`config.mk`:
```
export PLATFORM = asap7
export DESIGN_NAME = cpu_trace_serializer_flat
export DESIGN_NICKNAME = d
export VERILOG_FILES = /design/src/rtl/cpu_trace_serializer_if.sv /design/src/rtl/cpu_trace_serializer.sv /design/src/flat_wrapper.sv
export SDC_FILE = /design/constraint.sdc
export NUM_CORES = 1
export LEC_CHECK = 0
export ABC_AREA = 1
export BUFFER_PORTS_ARGS = -buffer_cell BUFx2_ASAP7_75t_R
export CORE_ASPECT_RATIO = 0.5
export CORE_MARGIN = 1
export CORE_UTILIZATION = 55
export CORNER = BC
export DETAILED_ROUTE_END_ITERATION = 16
export PLACE_DENSITY_LB_ADDON = 0.1
export SYNTH_ARGS = -nofsm -noshare
export SYNTH_HDL_FRONTEND = slang
export SYNTH_SLANG_ARGS = --single-unit
```
`constraint.sdc`:
```
# times in ps, capacitances in fF
create_clock -name clk -period 1060 [get_ports clk]
set_clock_uncertainty 20 [all_clocks]
set_input_delay 212 -clock clk [delete_from_list [all_inputs] [get_ports clk]]
set_output_delay 212 -clock clk [all_outputs]
set_load 2 [all_outputs]
```
`src/rtl/cpu_trace_serializer_if.sv`:
```
// Record handshake between a CPU write-back producer and the trace serializer.
// valid/ready: a record transfers on a rising clk edge where in_valid && in_ready;
// the producer holds in_valid and all in_* fields stable until that edge.
`timescale 1ns/1ps
interface cpu_trace_serializer_if;
  logic        in_valid;
  logic        in_ready;
  logic        in_kind;
  logic [13:0] in_time;
  logic [31:0] in_pc;
  logic [4:0]  in_grf;
  logic [31:0] in_addr;
  logic [31:0] in_data;

  modport master (
    output in_valid, in_kind, in_time, in_pc, in_grf, in_addr, in_data,
    input  in_ready
  );

  modport slave (
    input  in_valid, in_kind, in_time, in_pc, in_grf, in_addr, in_data,
    output in_ready
  );
endinterface

```
`src/rtl/cpu_trace_serializer.sv`:
```
// Serialises one write-back record into an ASCII trace line, one char per clock,
// after a 14-cycle double-dabble conversion of the time field.
`timescale 1ns/1ps
module cpu_trace_serializer #(
  parameter logic [7:0] IDLE_CHAR = 8'h00
) (
  input  logic                         clk,
  input  logic                         reset,
  cpu_trace_serializer_if.slave        rec,
  output logic [7:0]                   char,
  output logic                         frame_done,
  output logic [1:0]                   dbg_state
);
  typedef enum logic [1:0] {IDLE = 2'd0, CONV = 2'd1, EMIT = 2'd2} state_t;
  // slot = position in the longest possible line; slots absent from a frame are skipped
  localparam logic [5:0] SLOT_LAST = 6'd37;

  state_t      state, state_next;
  logic [5:0]  slot, slot_next;
  logic [3:0]  conv_cnt;
  logic [13:0] bin;
  logic [15:0] bcd;
  logic [11:0] bcd_adj;
  logic        kind;
  logic [31:0] pc, addr, data;
  logic [4:0]  grf;
  logic [3:0]  grf_tens, grf_ones;
  logic [7:0]  char_next;
  logic        frame_done_next, ready_next, in_ready_q, accept;

  function automatic logic [7:0] hex_char(input logic [3:0] n);
    return (n < 4'd10) ? (8'h30 + {4'h0, n}) : (8'h57 + {4'h0, n});
  endfunction

  function automatic logic [3:0] nib(input logic [31:0] w, input logic [2:0] i);
    return w[{i, 2'b00} +: 4];
  endfunction

  assign accept       = rec.in_valid && in_ready_q;
  assign rec.in_ready = in_ready_q;
  assign dbg_state    = state;
  assign grf_tens     = 4'(grf / 5'd10);
  assign grf_ones     = 4'(grf % 5'd10);

  // Thousands digit never reaches 5 before the last shift (input saturates at 9999)
  always_comb begin
    for (int i = 0; i < 3; i++)
      bcd_adj[i*4 +: 4] = (bcd[i*4 +: 4] >= 4'd5) ? bcd[i*4 +: 4] + 4'd3 : bcd[i*4 +: 4];
  end

  always_ff @(posedge clk) begin
    if (!reset) begin
      state      <= IDLE;
      slot       <= 6'd0;
      char       <= IDLE_CHAR;
      frame_done <= 1'b0;
      in_ready_q <= 1'b1;
    end else begin
      state      <= state_next;
      slot       <= slot_next;
      char       <= char_next;
      frame_done <= frame_done_next;
      in_ready_q <= ready_next;
    end
  end

  always_ff @(posedge clk) begin
    if (!reset) begin
      conv_cnt <= 4'd0;
      bin      <= 14'd0;
      bcd      <= 16'd0;
      kind     <= 1'b0;
      pc       <= 32'd0;
      grf      <= 5'd0;
      addr     <= 32'd0;
      data     <= 32'd0;
    end else if (state == IDLE && accept) begin
      conv_cnt <= 4'd0;
      bin      <= (rec.in_time > 14'd9999) ? 14'd9999 : rec.in_time;
      bcd      <= 16'd0;
      kind     <= rec.in_kind;
      pc       <= rec.in_pc;
      grf      <= rec.in_grf;
      addr     <= rec.in_addr;
      data     <= rec.in_data;
    end else if (state == CONV) begin
      conv_cnt <= conv_cnt + 4'd1;
      bcd      <= {bcd[14:12], bcd_adj, bin[13]};
      bin      <= {bin[12:0], 1'b0};
    end
  end

  always_comb begin
    state_next = state;
    slot_next  = slot;
    unique case (state)
      IDLE: if (accept) state_next = CONV;
      CONV: if (conv_cnt == 4'd13) begin
        state_next = EMIT;
        slot_next  = 6'd0;
      end
      EMIT: begin
        if (slot == SLOT_LAST) begin
          state_next = IDLE;
          slot_next  = 6'd0;
        end else begin
          case (slot)
            6'd0: begin
              if (bcd[15:12] != 4'd0)     slot_next = 6'd1;
              else if (bcd[11:8] != 4'd0) slot_next = 6'd2;
              else if (bcd[7:4] != 4'd0)  slot_next = 6'd3;
              else                        slot_next = 6'd4;
            end
            6'd16:   slot_next = (kind || grf_tens != 4'd0) ? 6'd17 : 6'd18;
            6'd18:   slot_next = kind ? 6'd19 : 6'd25;
            default: slot_next = slot + 6'd1;
          endcase
        end
      end
      default: state_next = IDLE;
    endcase
  end

  always_comb begin
    char_next       = IDLE_CHAR;
    frame_done_next = 1'b0;
    ready_next      = (state_next == IDLE);
    if (state_next == EMIT) begin
      frame_done_next = (slot_next == SLOT_LAST);
      case (slot_next) inside
        6'd0:           char_next = 8'h5e;
        6'd1:           char_next = hex_char(bcd[15:12]);
        6'd2:           char_next = hex_char(bcd[11:8]);
        6'd3:           char_next = hex_char(bcd[7:4]);
        6'd4:           char_next = hex_char(bcd[3:0]);
        6'd5:           char_next = 8'h40;
        [6'd6:6'd13]:   char_next = hex_char(nib(pc, 3'(6'd13 - slot_next)));
        6'd14:          char_next = 8'h3a;
        6'd15:          char_next = 8'h20;
        6'd16:          char_next = kind ? 8'h2a : 8'h24;
        6'd17:          char_next = kind ? hex_char(nib(addr, 3'd7)) : hex_char(grf_tens);
        6'd18:          char_next = kind ? hex_char(nib(addr, 3'd6)) : hex_char(grf_ones);
        [6'd19:6'd24]:  char_next = hex_char(nib(addr, 3'(6'd24 - slot_next)));
        6'd25, 6'd28:   char_next = 8'h20;
        6'd26:          char_next = 8'h3c;
        6'd27:          char_next = 8'h3d;
        [6'd29:6'd36]:  char_next = hex_char(nib(data, 3'(6'd36 - slot_next)));
        6'd37:          char_next = 8'h23;
        default:        char_next = IDLE_CHAR;
      endcase
    end
  end
endmodule

```
`src/flat_wrapper.sv`:
```
// flat-port wrapper written by rule: the top's interface ports become plain ports
module cpu_trace_serializer_flat 
#(
  parameter logic [7:0] IDLE_CHAR = 8'h00
)
  (clk, reset, char, frame_done, dbg_state, rec_in_valid, rec_in_kind, rec_in_time, rec_in_pc, rec_in_grf, rec_in_addr, rec_in_data, rec_in_ready);
  cpu_trace_serializer_if rec_i ();
  input  logic clk;
  input  logic reset;
  output logic [7:0] char;
  output logic frame_done;
  output logic [1:0] dbg_state;
  input wire logic [$bits(rec_i.in_valid)-1:0] rec_in_valid;
  input wire logic [$bits(rec_i.in_kind)-1:0] rec_in_kind;
  input wire logic [$bits(rec_i.in_time)-1:0] rec_in_time;
  input wire logic [$bits(rec_i.in_pc)-1:0] rec_in_pc;
  input wire logic [$bits(rec_i.in_grf)-1:0] rec_in_grf;
  input wire logic [$bits(rec_i.in_addr)-1:0] rec_in_addr;
  input wire logic [$bits(rec_i.in_data)-1:0] rec_in_data;
  output wire logic [$bits(rec_i.in_ready)-1:0] rec_in_ready;
  assign rec_i.in_valid = rec_in_valid;
  assign rec_i.in_kind = rec_in_kind;
  assign rec_i.in_time = rec_in_time;
  assign rec_i.in_pc = rec_in_pc;
  assign rec_i.in_grf = rec_in_grf;
  assign rec_i.in_addr = rec_in_addr;
  assign rec_i.in_data = rec_in_data;
  assign rec_in_ready = rec_i.in_ready;
  cpu_trace_serializer #(.IDLE_CHAR(IDLE_CHAR)) u_core (.clk(clk), .reset(reset), .rec(rec_i), .char(char), .frame_done(frame_done), .dbg_state(dbg_state));
endmodule
```
# Word level (Yosys, flattened, before mapping)

Index checks and enable logic that the tools add are counted.

Output and inout port bits: 12
Bits of input ports: 119
Register bits after elaboration: 154
Logic and storage cells: 164

Divide/modulo/power cells: 2
$add $sub $neg: 30
Eq/ne operators: 22
Multiplexer cells: 51
Bitwise logic cells: 2
Magnitude comparators: 21
Reductions and logical operators: 19
Shifts and indexed selects: 3

Operator list:

| kind                                                                  | number |
|---|---|
| 8-bit two-way mux                                                     | 29 |
| 32-bit by 6-bit variable part select with 4-bit output                | 3 |
| 7-bit by 4-bit adder with 8-bit output, first input constant          | 11 |
| 6-bit by 4-bit adder with 7-bit output, first input constant          | 11 |
| 6-bit by 5-bit equality test with 1-bit output, second input constant | 9 |
| 4-bit < comparator, second input constant                             | 11 |
| 14-bit two-way mux                                                    | 3 |
| 6-bit two-way mux                                                     | 5 |
| 4-bit two-way mux                                                     | 5 |
| 6-bit case mux with 3 select lines                                    | 1 |
| 4-bit nonzero test                                                    | 4 |
| 14-bit greater-than comparator, second input constant                 | 1 |
| 4-bit by 2-bit adder with 4-bit output, second input constant         | 3 |
| 6-bit by 2-bit equality test with 1-bit output, second input constant | 2 |
| 6-bit by 3-bit equality test with 1-bit output, second input constant | 2 |
| 6-bit by 4-bit equality test with 1-bit output, second input constant | 2 |
| 6-bit equality test, second input constant                            | 2 |
| 4-bit by 3-bit >= comparator with 1-bit output, second input constant | 3 |
| 6-bit by 5-bit >= comparator with 1-bit output, second input constant | 2 |
| 6-bit logical NOT                                                     | 2 |
| 6-bit case mux with 2 select lines                                    | 1 |
| 2-bit two-way mux                                                     | 4 |
| 7-bit two-way mux                                                     | 1 |
| 6-bit by 1-bit adder with 6-bit output, second input constant         | 1 |
| 23 further kinds                                                      | 32 |

# Longest topological paths before layout

Gate-level depths: netlist of run 1.

Depth in word-level cells: 28
Gate-level depth with buffers: 22
Gate-level depth less buffers: 20

# Worst setup path before layout of run 1

OpenSTA, ideal clock, no wires.

Path type: input port to flip-flop
Start: input port rec_in_valid
End: register u_core.bcd[10]
Required time: 1,029.9 ps
Library setup time: 10.1 ps
Slack: 691.8 ps
Cell stages on the path: 5
Buffers on the path: 2
Arrival: 338.1 ps
Path through: AND4x1 > BUFx2 > NOR2x1 > BUFx2 > OA211x2

Longest elaborated chain between the ends: 3

RTL lines:

| what                         | line                       | source |
|---|---|---|
| start, declared              | flat_wrapper.sv:13         | `input wire logic [$bits(rec_i.in_valid)-1:0] rec_in_valid;` |
| 1-bit logical AND            | cpu_trace_serializer.sv:39 | `assign accept = rec.in_valid && in_ready_q;` |
| 1-bit logical AND            | cpu_trace_serializer.sv:77 | `end else if (state == IDLE && accept) begin` |
| 2-bit OR reduction (no line) | n/a                        |  |
| end signal, assigned         | cpu_trace_serializer.sv:88 | `bcd <= {bcd[14:12], bcd_adj, bin[13]};` |
| end, declared                | cpu_trace_serializer.sv:22 | `logic [15:0] bcd;` |

No other way between the ends.
A chain may end at the register's enable or synchronous reset.

# Worst setup path in the final report of run 1

Start: register u_core.state[1] (netlist: u_core.dbg_state[1])
End: register u_core.char[0]

Longest elaborated chain between the ends: 22
Elaborated cells between the ends (all ways): 72
Classes of those cells: add/sub (9); order compare (9); eq/ne (18); shift (3); mux (25); bitwise (1); reduce/logical (7)

RTL lines:

| what                                                                                  | line                        | source |
|---|---|---|
| start, declared                                                                       | cpu_trace_serializer.sv:18  | `state_t state, state_next;` |
| start signal, assigned                                                                | cpu_trace_serializer.sv:59  | `state <= state_next;` |
| 2-bit equality test or 2-bit by 1-bit equality test with 1-bit output (tied branches) | cpu_trace_serializer.sv:96  | `unique case (state)` |
| 6-bit case mux with 2 select lines                                                    | cpu_trace_serializer.sv:96  |  |
| 3-bit subtractor                                                                      | cpu_trace_serializer.sv:147 | `[6'd29:6'd36]: char_next = hex_char(nib(data, 3'(6'd36 - slot_next)));` |
| 32-bit by 6-bit variable part select with 4-bit output                                | cpu_trace_serializer.sv:36  | `return w[{i, 2'b00} +: 4];` |
| 7-bit by 4-bit adder with 8-bit output (tied with other cells)                        | cpu_trace_serializer.sv:32  | `return (n < 4'd10) ? (8'h30 + {4'h0, n}) : (8'h57 + {4'h0, n});` |
| 8-bit two-way mux                                                                     | cpu_trace_serializer.sv:32  |  |
| 8-bit two-way mux (16 in series)                                                      | cpu_trace_serializer.sv:130 | `case (slot_next) inside` |
| end signal, assigned                                                                  | cpu_trace_serializer.sv:61  | `char <= char_next;` |
| end, declared                                                                         | cpu_trace_serializer.sv:10  | `output logic [7:0] char,` |

Parallel ways exist; a longest one is shown, timed or not.

==> results of run 1 <==
==> metrics by stage <==
step | util | power (mW) | worst slack, ps | hold slack, ps | area (um^2)
floorplan | - | 0.374 | 692 | 24.6 | 140
global placement | 0.588 | 0.393 | 505 | 26.9 | 146
detailed placement | 0.591 | 0.394 | 530 | 28.1 | 147
CTS | 0.622 | 0.675 | 544 | 28.2 | 155
global route | 0.622 | 0.691 | 515 | 30.7 | 155
finish | 0.622 | 0.676 | 536 | 28.1 | 155
==> registers in the layout, indices dropped and copies added, names as in the netlist <==
register,cells
u_core.addr,32
u_core.data,32
u_core.pc,32
u_core.bcd,16
u_core.bin,14
u_core.char,7
u_core.slot,6
u_core.grf,5
u_core.conv_cnt,4
u_core.dbg_state,2
u_core.frame_done,1
u_core.kind,1
u_core.rec.in_ready,1
==> routing by layer <==
| layer | routed length (um) | GRT usage | vias to the layer above |
|---|---|---|---|
| M7 | 0 | 0 | - |
| M6 | 0 | 0 | 0 |
| M5 | 98 | 0.0326 | 0 |
| M4 | 327 | 0.0399 | 115 |
| M3 | 1330 | 0.202 | 594 |
| M2 | 1310 | 0.292 | 5533 |
| M1 | - | - | 4023 |
==> worst paths after layout <==
kind	from	to	slack (ps)	depth (start not counted)
hold / removal	u_core.bin[1]	u_core.bin[1]	28	2
hold reg to reg	u_core.bin[1]	u_core.bin[1]	28	2
setup reg to reg	u_core.dbg_state[1]	u_core.char[0]	536	15
setup / recovery	u_core.dbg_state[1]	u_core.char[0]	536	15
==> layout make-up <==
type                    instances  area, um^2  area share
clock buffers                  24        6.43      0.0415
clock inverters                 8        1.52     0.00980
inverters                     152        6.90      0.0446
multi-input cells             777        82.7       0.534
flip-flops and latches        153        44.6       0.288
well taps                      82        2.39      0.0154
tie cells                       1      0.0437    0.000283
repair buffers                134        10.2      0.0662
==> cell usage in the layout (no fill, tap or decap), types with 5 or more instances in the layout <==
cell type  Yosys  routed
NOR2x2         6       6
OA211x2       62      62
BUFx16f        0      16
AOI21x1       37      37
INVx1        141     140
BUFx2         48     132
AND4x1         5       5
AOI22x1       15      15
NOR3x1         6       6
NAND3x1       22      22
NAND2x2        6       6
OA21x2       139     139
XOR2x2        19      19
AO221x1        5       5
OAI21x1       52      52
AND3x1        29      29
OR4x1         10      10
NOR2x1       107     107
NAND2x1      129     129
OAI22x1       19      19
DFFHQNx1     153     153
AO21x1        44      44
AND2x2        39      39
INVx2          9       9
==> power breakdown <==
| part | internal, mW | switching [mW] | total (mW) |
|---|---|---|---|
| clock network | 0.179 | 0.107 | 0.286 |
| logic | 0.0648 | 0.0646 | 0.129 |
| registers | 0.246 | 0.0149 | 0.261 |
==> cell families (layout without fill, tap and decap cells) <==
family / after synthesis / after routing / synth area share
other cells: 1 / 1 / 0.000314
simple gates: 366 / 366 / 0.253
compound gates: 389 / 389 / 0.314
xor+xnor: 22 / 22 / 0.0254
buf+inv: 218 / 318 / 0.0875
flops: 153 / 153 / 0.320
==> critical path, cell delays in order, from the launching register on <==
cell and delay (ps):
DFFHQNx1 65, INVx2 15, NOR2x1 61, AOI21x1 42
AND2x2 29, AOI21x1 43, BUFx12f 27, NAND2x2 28
XOR2x2 54, OAI21x1 18, NAND2x1 17, OAI21x1 22
NOR2x2 12, AND2x2 16, NOR2x1 9, AOI21x1 8
==> summary.md, run 1 <==
| Metric | Value |
|---|---|
| Largest net degree at the start of global routing | `~120` |
| CP Class | `flip-flop to flip-flop` |
| Startpoint types | `flip-flop` |
| Clk root buf | `BUFx8` |
| CP Capture Type | `flip-flop` |
| Hold Violations, Final | `0` |
| CP Data Arrival Time | `about 550 ps` |
| Overall routing resource usage | `0.115` |
| F_max | `1910 MHz` |
| Fin crit share | `0.495` |
| H-tree Lvls | `4` |
| Total wire length | `3.07 mm` |
| Hold Path Class | `flip-flop to flip-flop` |
| Non-Filler Instances | `between 1,000 and 1,500` |
| Drt via density | `around 7.7` |
| Core Area | `~250 um^2` |
| Routed vias | `10,300` |
| Synthesized area | `~140 um^2` |
| Number of synthesis warnings | `1` |
| Port bufs | `about 130` |
| Setup violators final | `0` |
| Top-count cell post-synth | `DFFHQNx1` |
| First-pass GRT wire length | `about 4.8 mm` |
| Outcome | `completed` |
| WL/cell | `between 2 and 2.5 um` |
| Post_cts resized | `0` |
| Least-Margin Pin Slew | `264 ps` |
| Dpl hpwl | `2.25 mm` |
| Longest Clk Path Bufs | `2` |
| Initial core utilization | `0.561` |
| Clock buffer count from CTS | `17` |
| Clock latency on the worst-skew pair | `about 70 ps` |
| Max FO, Critical Path | `23` |
| Most frequent cells after synthesis | `DFFHQNx1 (153), INVx1 (141), OA21x2 (139)` |
| Cells after synthesis | `1,149` |
| Vias in the first global route | `~9,200` |
| Pwr/cell area | `4370 nW/um^2` |
| Die Span Y | `about 13 um` |
| Mean Syn Cell Area | `approximately 0.12 um^2` |
| Layout cell share with drive strength beyond 1 | `0.364` |
| GRT overflow | `0` |
| Placed cells | `around 1,300` |
| CTS Sinks | `between 150 and 200` |
| Final setup TNS | `0 ps` |
| Area grow syn2layout | `11.0%` |
| Top cells by area in the synthesized netlist | `DFFHQNx1 (32%), OA21x2 (10%), NAND2x1 (8.1%)` |
| Nets | `1,355` |
| Die width | `approximately 25 um` |
| N_diodes | `0` |
| Final Wtd Congestion | `0.631` |
| DRC Markers | `0` |
| Max_slew headroom | `0.174` |
| FFs w/ async S/R, synth | `0` |
| CTS tree | `built` |
| DR pass1 iterations | `4` |
| RSZ-0062 raised after global routing | `no` |
| Top-area cell type share of the netlist area | `0.320` |
| DRT antenna net count | `0` |
| Ys flop type | `DFFHQNx1` |
| Setup Buffers After CTS | `0` |
| Net Count, Synth | `roughly 1,300` |
| Synth unique cells | `39` |
| Maximum vdd drop | `2.01 mV` |
| Max_cap viols | `0` |
| Layout fillers | `between 1,000 and 1,500` |
| Final Critical Period | `524 ps` |
| DRT iter0 DRCs | `around 220` |
| Clock-pin slew on the worst setup and hold paths | `approximately 11 ps` |
| IO Pins | `about 130` |
| Lkg Pwr | `101 nW` |
| FF+latch count, synth | `around 150` |
| Sequential-to-total area share from yosys stat | `0.320` |
| Final slew viol count | `0` |
| Post-synth top area cell | `DFFHQNx1` |
| Cts hold-fix bufs | `0` |
| Row count | `between 40 and 50` |
| WP data required | `1086 ps` |
| Die Area | `between 300 and 400 um^2` |
No activity file was read; power rests on OpenSTA's default activity.
==> run 2, diff against run 1 <==
Clock period 1060 ps to 530 ps, I/O delays scaled along.
==> run 2 against run 1 <==
  * Critical path type unchanged
  * Clock power grew 100%
  * Sequential power grew 100%
  * Worst hold slack lost 3.9 ps
  * Setup slack lost 450 ps
  * Flip-flop and latch count is the same
  * Register-to-register slack lost 450 ps
  * Total power grew 100%
  * Utilization grew 0.13 points
  * Cell area grew 0.22%
==> summary.md, run 2 (same netlist as run 1, synthesis figures left out) <==
| Metric | Value |
|---|---|
| F_max | `2250 MHz (+18%)` |
| Reg2reg start | `u_core.dbg_state[1]` |
| Port bufs | `129 (unchanged)` |
| DRT antenna net count | `0 (unchanged)` |
| Outcome | `completed` |
| Pwr Total | `1.35 mW (+100%)` |
| Commonest non-fill, non-tap cells in the layout | `DFFHQNx1 (153), INVx1 (140), OA21x2 (139), NAND2x1 (129), BUFx2 (129)` |
| Overall routing resource usage | `0.118 (+0.00328)` |
| CTS tree | `built` |
| First-pass GRT wire length | `4.93 mm (+3.4%)` |
| Final slew viol count | `0 (unchanged)` |
| Most common cell after layout, fill and taps aside | `DFFHQNx1` |
| Core Area | `249 um^2 (unchanged)` |
| Hold Crit Endpoint | `u_core.bin[1]` |
| Least-Margin Pin Slew | `210 ps (-54.6 ps)` |
| Maximum vdd drop | `4.28 mV (+110%)` |
| DRT iter0 DRCs | `264 (+21%)` |
| Post_cts resized | `0 (unchanged)` |
| CTS Sinks | `153 (unchanged)` |
| Post-Route Utilization | `0.624 (+0.00135)` |
| CP Class | `flip-flop to flip-flop` |
| N_diodes | `0 (unchanged)` |
| Fin crit share | `0.837 (+0.343)` |
| Clock latency on the worst-skew pair | `65 ps (-5 ps)` |
| Max FO, Critical Path | `17 (-26%)` |
| CP Capture Type | `flip-flop` |
| Setup violators final | `0 (unchanged)` |
| Final Worst Setup Slack | `86.3 ps (-449 ps)` |
| Clock-pin slew on the worst setup and hold paths | `11 ps (about the same)` |
| Hold path depth | `2 (unchanged)` |
| Vias in the first global route | `9,528 (+3.0%)` |
| Longest Clk Path Bufs | `2 (unchanged)` |
| Cts hold-fix bufs | `0 (unchanged)` |
| Die Span Y | `13.3 um (unchanged)` |
| DR pass1 iterations | `4 (unchanged)` |
| Area grow syn2layout | `11.2%` |
| Die Area | `325 um^2 (unchanged)` |
| Drt via density | `7.84 (+1.7%)` |
| Routed vias | `10,500 (+2.0%)` |
| Final Critical Period | `444 ps (-80.6 ps)` |
| Reg2Reg Depth | `16 (+1)` |
| Hold Violations, Final | `0 (unchanged)` |
| Reg-to-Reg End | `u_core.char[2]` |
| RSZ-0062 raised after global routing | `no` |
| Nets | `1,360 (+0.37%)` |
| Post-DP Area | `147 um^2 (about the same)` |
| CP Data Arrival Time | `470 ps (-81 ps)` |
| Initial core utilization | `0.561 (unchanged)` |
| Post-place setup slack | `95.6 ps (-434 ps)` |
| Clock buffer count from CTS | `17 (unchanged)` |
| Final Wtd Congestion | `0.608 (-3.6%)` |
| Cell area after layout | `155 um^2 (+0.22%)` |
| IO Pins | `131 (unchanged)` |
| Max_slew headroom | `0.344 (+0.171)` |
| Clk root buf | `BUFx8` |
| Layout cell share with drive strength beyond 1 | `0.366 (+0.00203)` |
| Lkg Pwr | `101 nW (-0.22%)` |
| Worst hold start | `u_core.bin[0]` |
| Row count | `41 (unchanged)` |
| WP data required | `556 ps (-530 ps)` |
| GRT overflow | `0 (unchanged)` |
| Total wire length | `3.17 mm (+3.2%)` |
| DRC Markers | `0 (unchanged)` |
| Pwr/cell area | `8710 nW/um^2 (+99%)` |
| Max_cap viols | `0 (unchanged)` |
| Largest net degree at the start of global routing | `115 (-7.3%)` |
| H-tree Lvls | `4 (unchanged)` |
| Final setup TNS | `0 ps (unchanged)` |
| Hold Path Class | `flip-flop to flip-flop` |
| R2r setup slk | `86 ps (-449 ps)` |
| Regs by FF count | `u_core.addr (32), u_core.data (32), u_core.pc (32)` |
| Dpl hpwl | `2.35 mm (+4.3%)` |
| Setup Buffers After CTS | `0 (unchanged)` |
| Startpoint types | `flip-flop` |
| WL/cell | `2.37 um (+2.9%)` |
| Die width | `24.5 um (unchanged)` |
-- run 2: cell count changes in the layout (fill, tap and decap cells not counted), sizes merged --
| cell | before | now |
|---|---|---|
| BUF | 158 | 160 |
| INV | 157 | 159 |
-- run 2: how the worst max path moves through the flow --
stage	cells past startpoint	slack (ps)	from	to
6_report	16	86	u_core.dbg_state[1]	u_core.char[2]
5_1_grt	16	71	u_core.dbg_state[1]	u_core.char[2]
4_1_cts	17	92	u_core.slot[0]	u_core.char[2]
3_5_place_dp	18	96	u_core.slot[0]	u_core.char[0]
3_3_place_gp	18	100	u_core.slot[0]	u_core.char[0]
2_1_floorplan	18	174	u_core.slot[5]	u_core.char[0]
-- run 2: layout make-up --
type,instances,area [um^2]
clock buffer,21,6.33
clock inverter,10,1.57
fill,1378,93.5
inverter,152,6.90
multi-input combinational,777,82.7
sequential,153,44.6
tap,82,2.39
tie,1,0.0437
timing repair buffer,139,10.6
-- run 2: where the power goes --
part	switching [mW]	internal, mW	total [mW]
Sequential	0.0298	0.492	0.521
Combinational	0.131	0.128	0.259
Clock	0.215	0.357	0.571
-- run 2: layer usage --
| layer | global-route usage | vias up | routed length, um |
|---|---|---|---|
| M7 | 0 | - | 0 |
| M6 | 0 | 0 | 0 |
| M5 | 0.0352 | 2 | 105 |
| M4 | 0.0392 | 120 | 324 |
| M3 | 0.207 | 632 | 1390 |
| M2 | 0.302 | 5683 | 1350 |
| M1 | - | 4032 | - |
-- run 2: stage by stage --
stage	hold slack (ps)	instances
floorplan	24.6	1149
global placement	27.0	1303
detailed placement	28.2	1303
CTS	27.1	1334
global route	26.0	1335
finish	24.2	1335
-- run 2: critical path, cell delays in order, from the launching register on --
cell and delay (ps):
DFFHQNx1 63, INVx2 14, NOR2x1 14, AOI21x1 22, AND2x2 25, INVx1 17, NAND2x2 30, NAND2x1 75
NOR2x1 19, NOR2x1 16, AOI21x1 11, NOR2x1 19, NOR2x1 17, AND2x2 21, NOR3x1 13, NOR2x1 12
AOI21x1 9
==> run 3, diff against run 2 <==
Clock period 530 ps to 450 ps, I/O delays scaled along.
==> run 3 against run 2 <==
  * Non-clock buffer count increased by 9
  * Die area did not move
  * Cell area rose by 0.93%
  * Setup slack got worse by 72 ps
  * Sequential power rose by 18%
  * Wire length down 2.0%
  * Clock power grew 23%
  * Global-route usage is 0.21 points lower
  * Clock-buffer cell count increased by 1
  * Register-to-register slack got worse by 72 ps
  * First-iteration DRC count is 17% lower
  * Critical path type unchanged
==> summary.md, run 3 (same netlist as run 1, synthesis figures left out) <==
| Metric | Value |
|---|---|
| Outcome | `completed` |
| Hold path depth | `3 (+1)` |
| Max_slew headroom | `0.245 (-0.0993)` |
| Reg2reg start | `u_core.slot[0]` |
| Final Critical Period | `435 ps (-8.49 ps)` |
| Clock-pin slew on the worst setup and hold paths | `10 ps (about the same)` |
| RSZ-0062 raised after global routing | `no` |
| R2r setup slk | `15 ps (-72 ps)` |
| Initial core utilization | `0.561 (unchanged)` |
| CP Data Arrival Time | `461 ps (-8 ps)` |
| Largest net degree at the start of global routing | `96 (-17%)` |
| Clock latency on the worst-skew pair | `63 ps (-2 ps)` |
| Levels on crit path | `18 (+2)` |
| WP data required | `476 ps (-80 ps)` |
| Clock buffer count from CTS | `17 (unchanged)` |
| CP Capture Type | `flip-flop` |
| Setup Buffers After CTS | `0 (unchanged)` |
| Core Area | `249 um^2 (unchanged)` |
| Overall routing resource usage | `0.116 (-0.00208)` |
| Crit-path most repeated cell | `NAND2x1` |
| Area grow syn2layout | `12.2%` |
| Cell Chain, Critical Path | `NAND3x2, NOR2x2, NAND2x1, NOR2x1, NOR2x1, NAND2x1, AOI21x1, BUFx3, NOR2x2, NAND2x1, NAND2x1, OAI21x1, NAND2x1, OAI21x1, AOI21x1, AOI21x1, OAI21x1, AOI21x1` |
| Total wire length | `3.11 mm (-2.0%)` |
| N_diodes | `0 (unchanged)` |
| Maximum vdd drop | `4.38 mV (+2.4%)` |
| Most common cell after layout, fill and taps aside | `DFFHQNx1` |
| Bufs and invs on worst path | `1 (-1)` |
| Regs by FF count | `u_core.addr (32), u_core.data (32), u_core.pc (32)` |
| DRT iter0 DRCs | `220 (-17%)` |
| CP max stage delay | `62 ps (-12 ps)` |
| Gr busiest metal | `M2` |
| Nets | `1,369 (+0.66%)` |
| Pwr/cell area | `10,400 nW/um^2 (+19%)` |
| Die Span Y | `13.3 um (unchanged)` |
| F_max | `2300 MHz (+2.0%)` |
| Lkg Pwr | `103 nW (+2.1%)` |
| Least-Margin Pin Slew | `242 ps (+31.8 ps)` |
| Reg-to-Reg End | `u_core.char[4]` |
| Final slew viol count | `0 (unchanged)` |
| Cell area after layout | `157 um^2 (+0.93%)` |
| IO Pins | `131 (unchanged)` |
| Port bufs | `129 (unchanged)` |
| GRT overflow | `0 (unchanged)` |
| CTS Sinks | `153 (unchanged)` |
| Final setup TNS | `0 ps (unchanged)` |
| First-pass GRT wire length | `4.86 mm (-1.4%)` |
| M3 GRT Util | `0.209 (+0.00205)` |
| Cell at the slowest stage of the critical path | `DFFHQNx1` |
| Hold Crit Endpoint | `u_core.bin[7]` |
| Setup violators final | `0 (unchanged)` |
| Max FO, Critical Path | `14 (-3)` |
| Family with the most delay on the worst path | `simple AND/OR/NAND/NOR gates` |
| Final Wtd Congestion | `0.602 (-0.94%)` |
| Longest Clk Path Bufs | `2 (unchanged)` |
| Drt via density | `7.79 (-0.72%)` |
| Reg2Reg Depth | `18 (+2)` |
| CTS tree | `built` |
| DR pass1 iterations | `4 (unchanged)` |
| Cts hold-fix bufs | `0 (unchanged)` |
| DRT antenna net count | `0 (unchanged)` |
| WL/cell | `2.31 um (-2.7%)` |
| Dpl hpwl | `2.35 mm (about the same)` |
| Vias in the first global route | `9,552 (+0.25%)` |
| Hold Violations, Final | `0 (unchanged)` |
| Hold Path Class | `primary input to flip-flop` |
| Clk root buf | `BUFx8` |
| Row count | `41 (unchanged)` |
| Die width | `24.5 um (unchanged)` |
| Post_cts resized | `0 (unchanged)` |
| Worst hold start | `rec_in_time[7]` |
| DRC Markers | `0 (unchanged)` |
| M2 Use GR | `0.294 (-0.00725)` |
| Routed vias | `10,500 (+0.029%)` |
| Max_cap viols | `0 (unchanged)` |
| M4 Track Usage GR | `0.0333 (-0.00589)` |
| Commonest non-fill, non-tap cells in the layout | `DFFHQNx1 (153), INVx1 (140), OA21x2 (139), NAND2x1 (129), BUFx2 (129)` |
| H-tree Lvls | `4 (unchanged)` |
| Die Area | `325 um^2 (unchanged)` |
| Post-DP Area | `148 um^2 (+0.91%)` |
| Startpoint types | `flip-flop` |
| Layout cell share with drive strength beyond 1 | `0.371 (+0.00502)` |
| Fin crit share | `0.967 (+0.130)` |
| CP Class | `flip-flop to flip-flop` |
| Pwr Total | `1.62 mW (+20%)` |
## run 3: worst max-delay path by stage
| stage | startpoint | end | slack (ps) |
|---|---|---|---|
| after CTS | u_core.slot[0] | u_core.char[4] | 22 |
| after detailed placement | u_core.slot[0] | u_core.char[0] | 22 |
| after floorplan | u_core.slot[5] | u_core.char[0] | 94 |
| after global placement | u_core.slot[0] | u_core.char[0] | 32 |
| after global routing | u_core.slot[0] | u_core.char[4] | 4 |
| final | u_core.slot[0] | u_core.char[4] | 15 |
## run 3: worst reg2reg max path: stages (launching register included)
cell,delay [ps]
DFFHQNx1,62
NAND3x2,27
NOR2x2,19
NAND2x1,20
NOR2x1,11
NOR2x1,10
NAND2x1,8
AOI21x1,30
BUFx3,38
NOR2x2,49
NAND2x1,23
NAND2x1,10
OAI21x1,11
NAND2x1,16
OAI21x1,26
AOI21x1,13
AOI21x1,12
OAI21x1,9
AOI21x1,10
## run 3: per-layer routing
layer / wire, um / vias up
M4: 318 / 109
M2: 1310 / 5679
M1: - / 4051
M7: 0 / -
M5: 106 / 0
M3: 1370 / 633
M6: 0 / 0
## run 3: area by class of cell
class | instances | area (um^2)
Timing Repair Buffer | 148 | 11.6
Tie cell | 1 | 0.0437
Tap cell | 82 | 2.39
Sequential cell | 153 | 44.6
Inverter | 152 | 6.90
Multi-Input combinational cell | 777 | 82.7
Fill cell | 1330 | 92.1
Clock inverter | 10 | 1.79
Clock buffer | 22 | 6.53
## run 3: stage by stage
step / cells / hold slack (ps) / setup slack [ps] / utilization
final: 1345 / 23.0 / 14.8 / 0.630
after global routing: 1345 / 20.2 / 4.03 / 0.630
after CTS: 1345 / 19.0 / 21.6 / 0.630
after detailed placement: 1313 / 28.0 / 22.2 / 0.596
after global placement: 1313 / 26.8 / 31.5 / 0.596
after floorplan: 1149 / 24.6 / 94.2 / -
## run 3: where the power goes
group	switching [mW]	internal, mW	total, mW
clock	0.267	0.435	0.701
combinational	0.155	0.152	0.307
sequential	0.0340	0.579	0.613
total	0.455	1.17	1.62
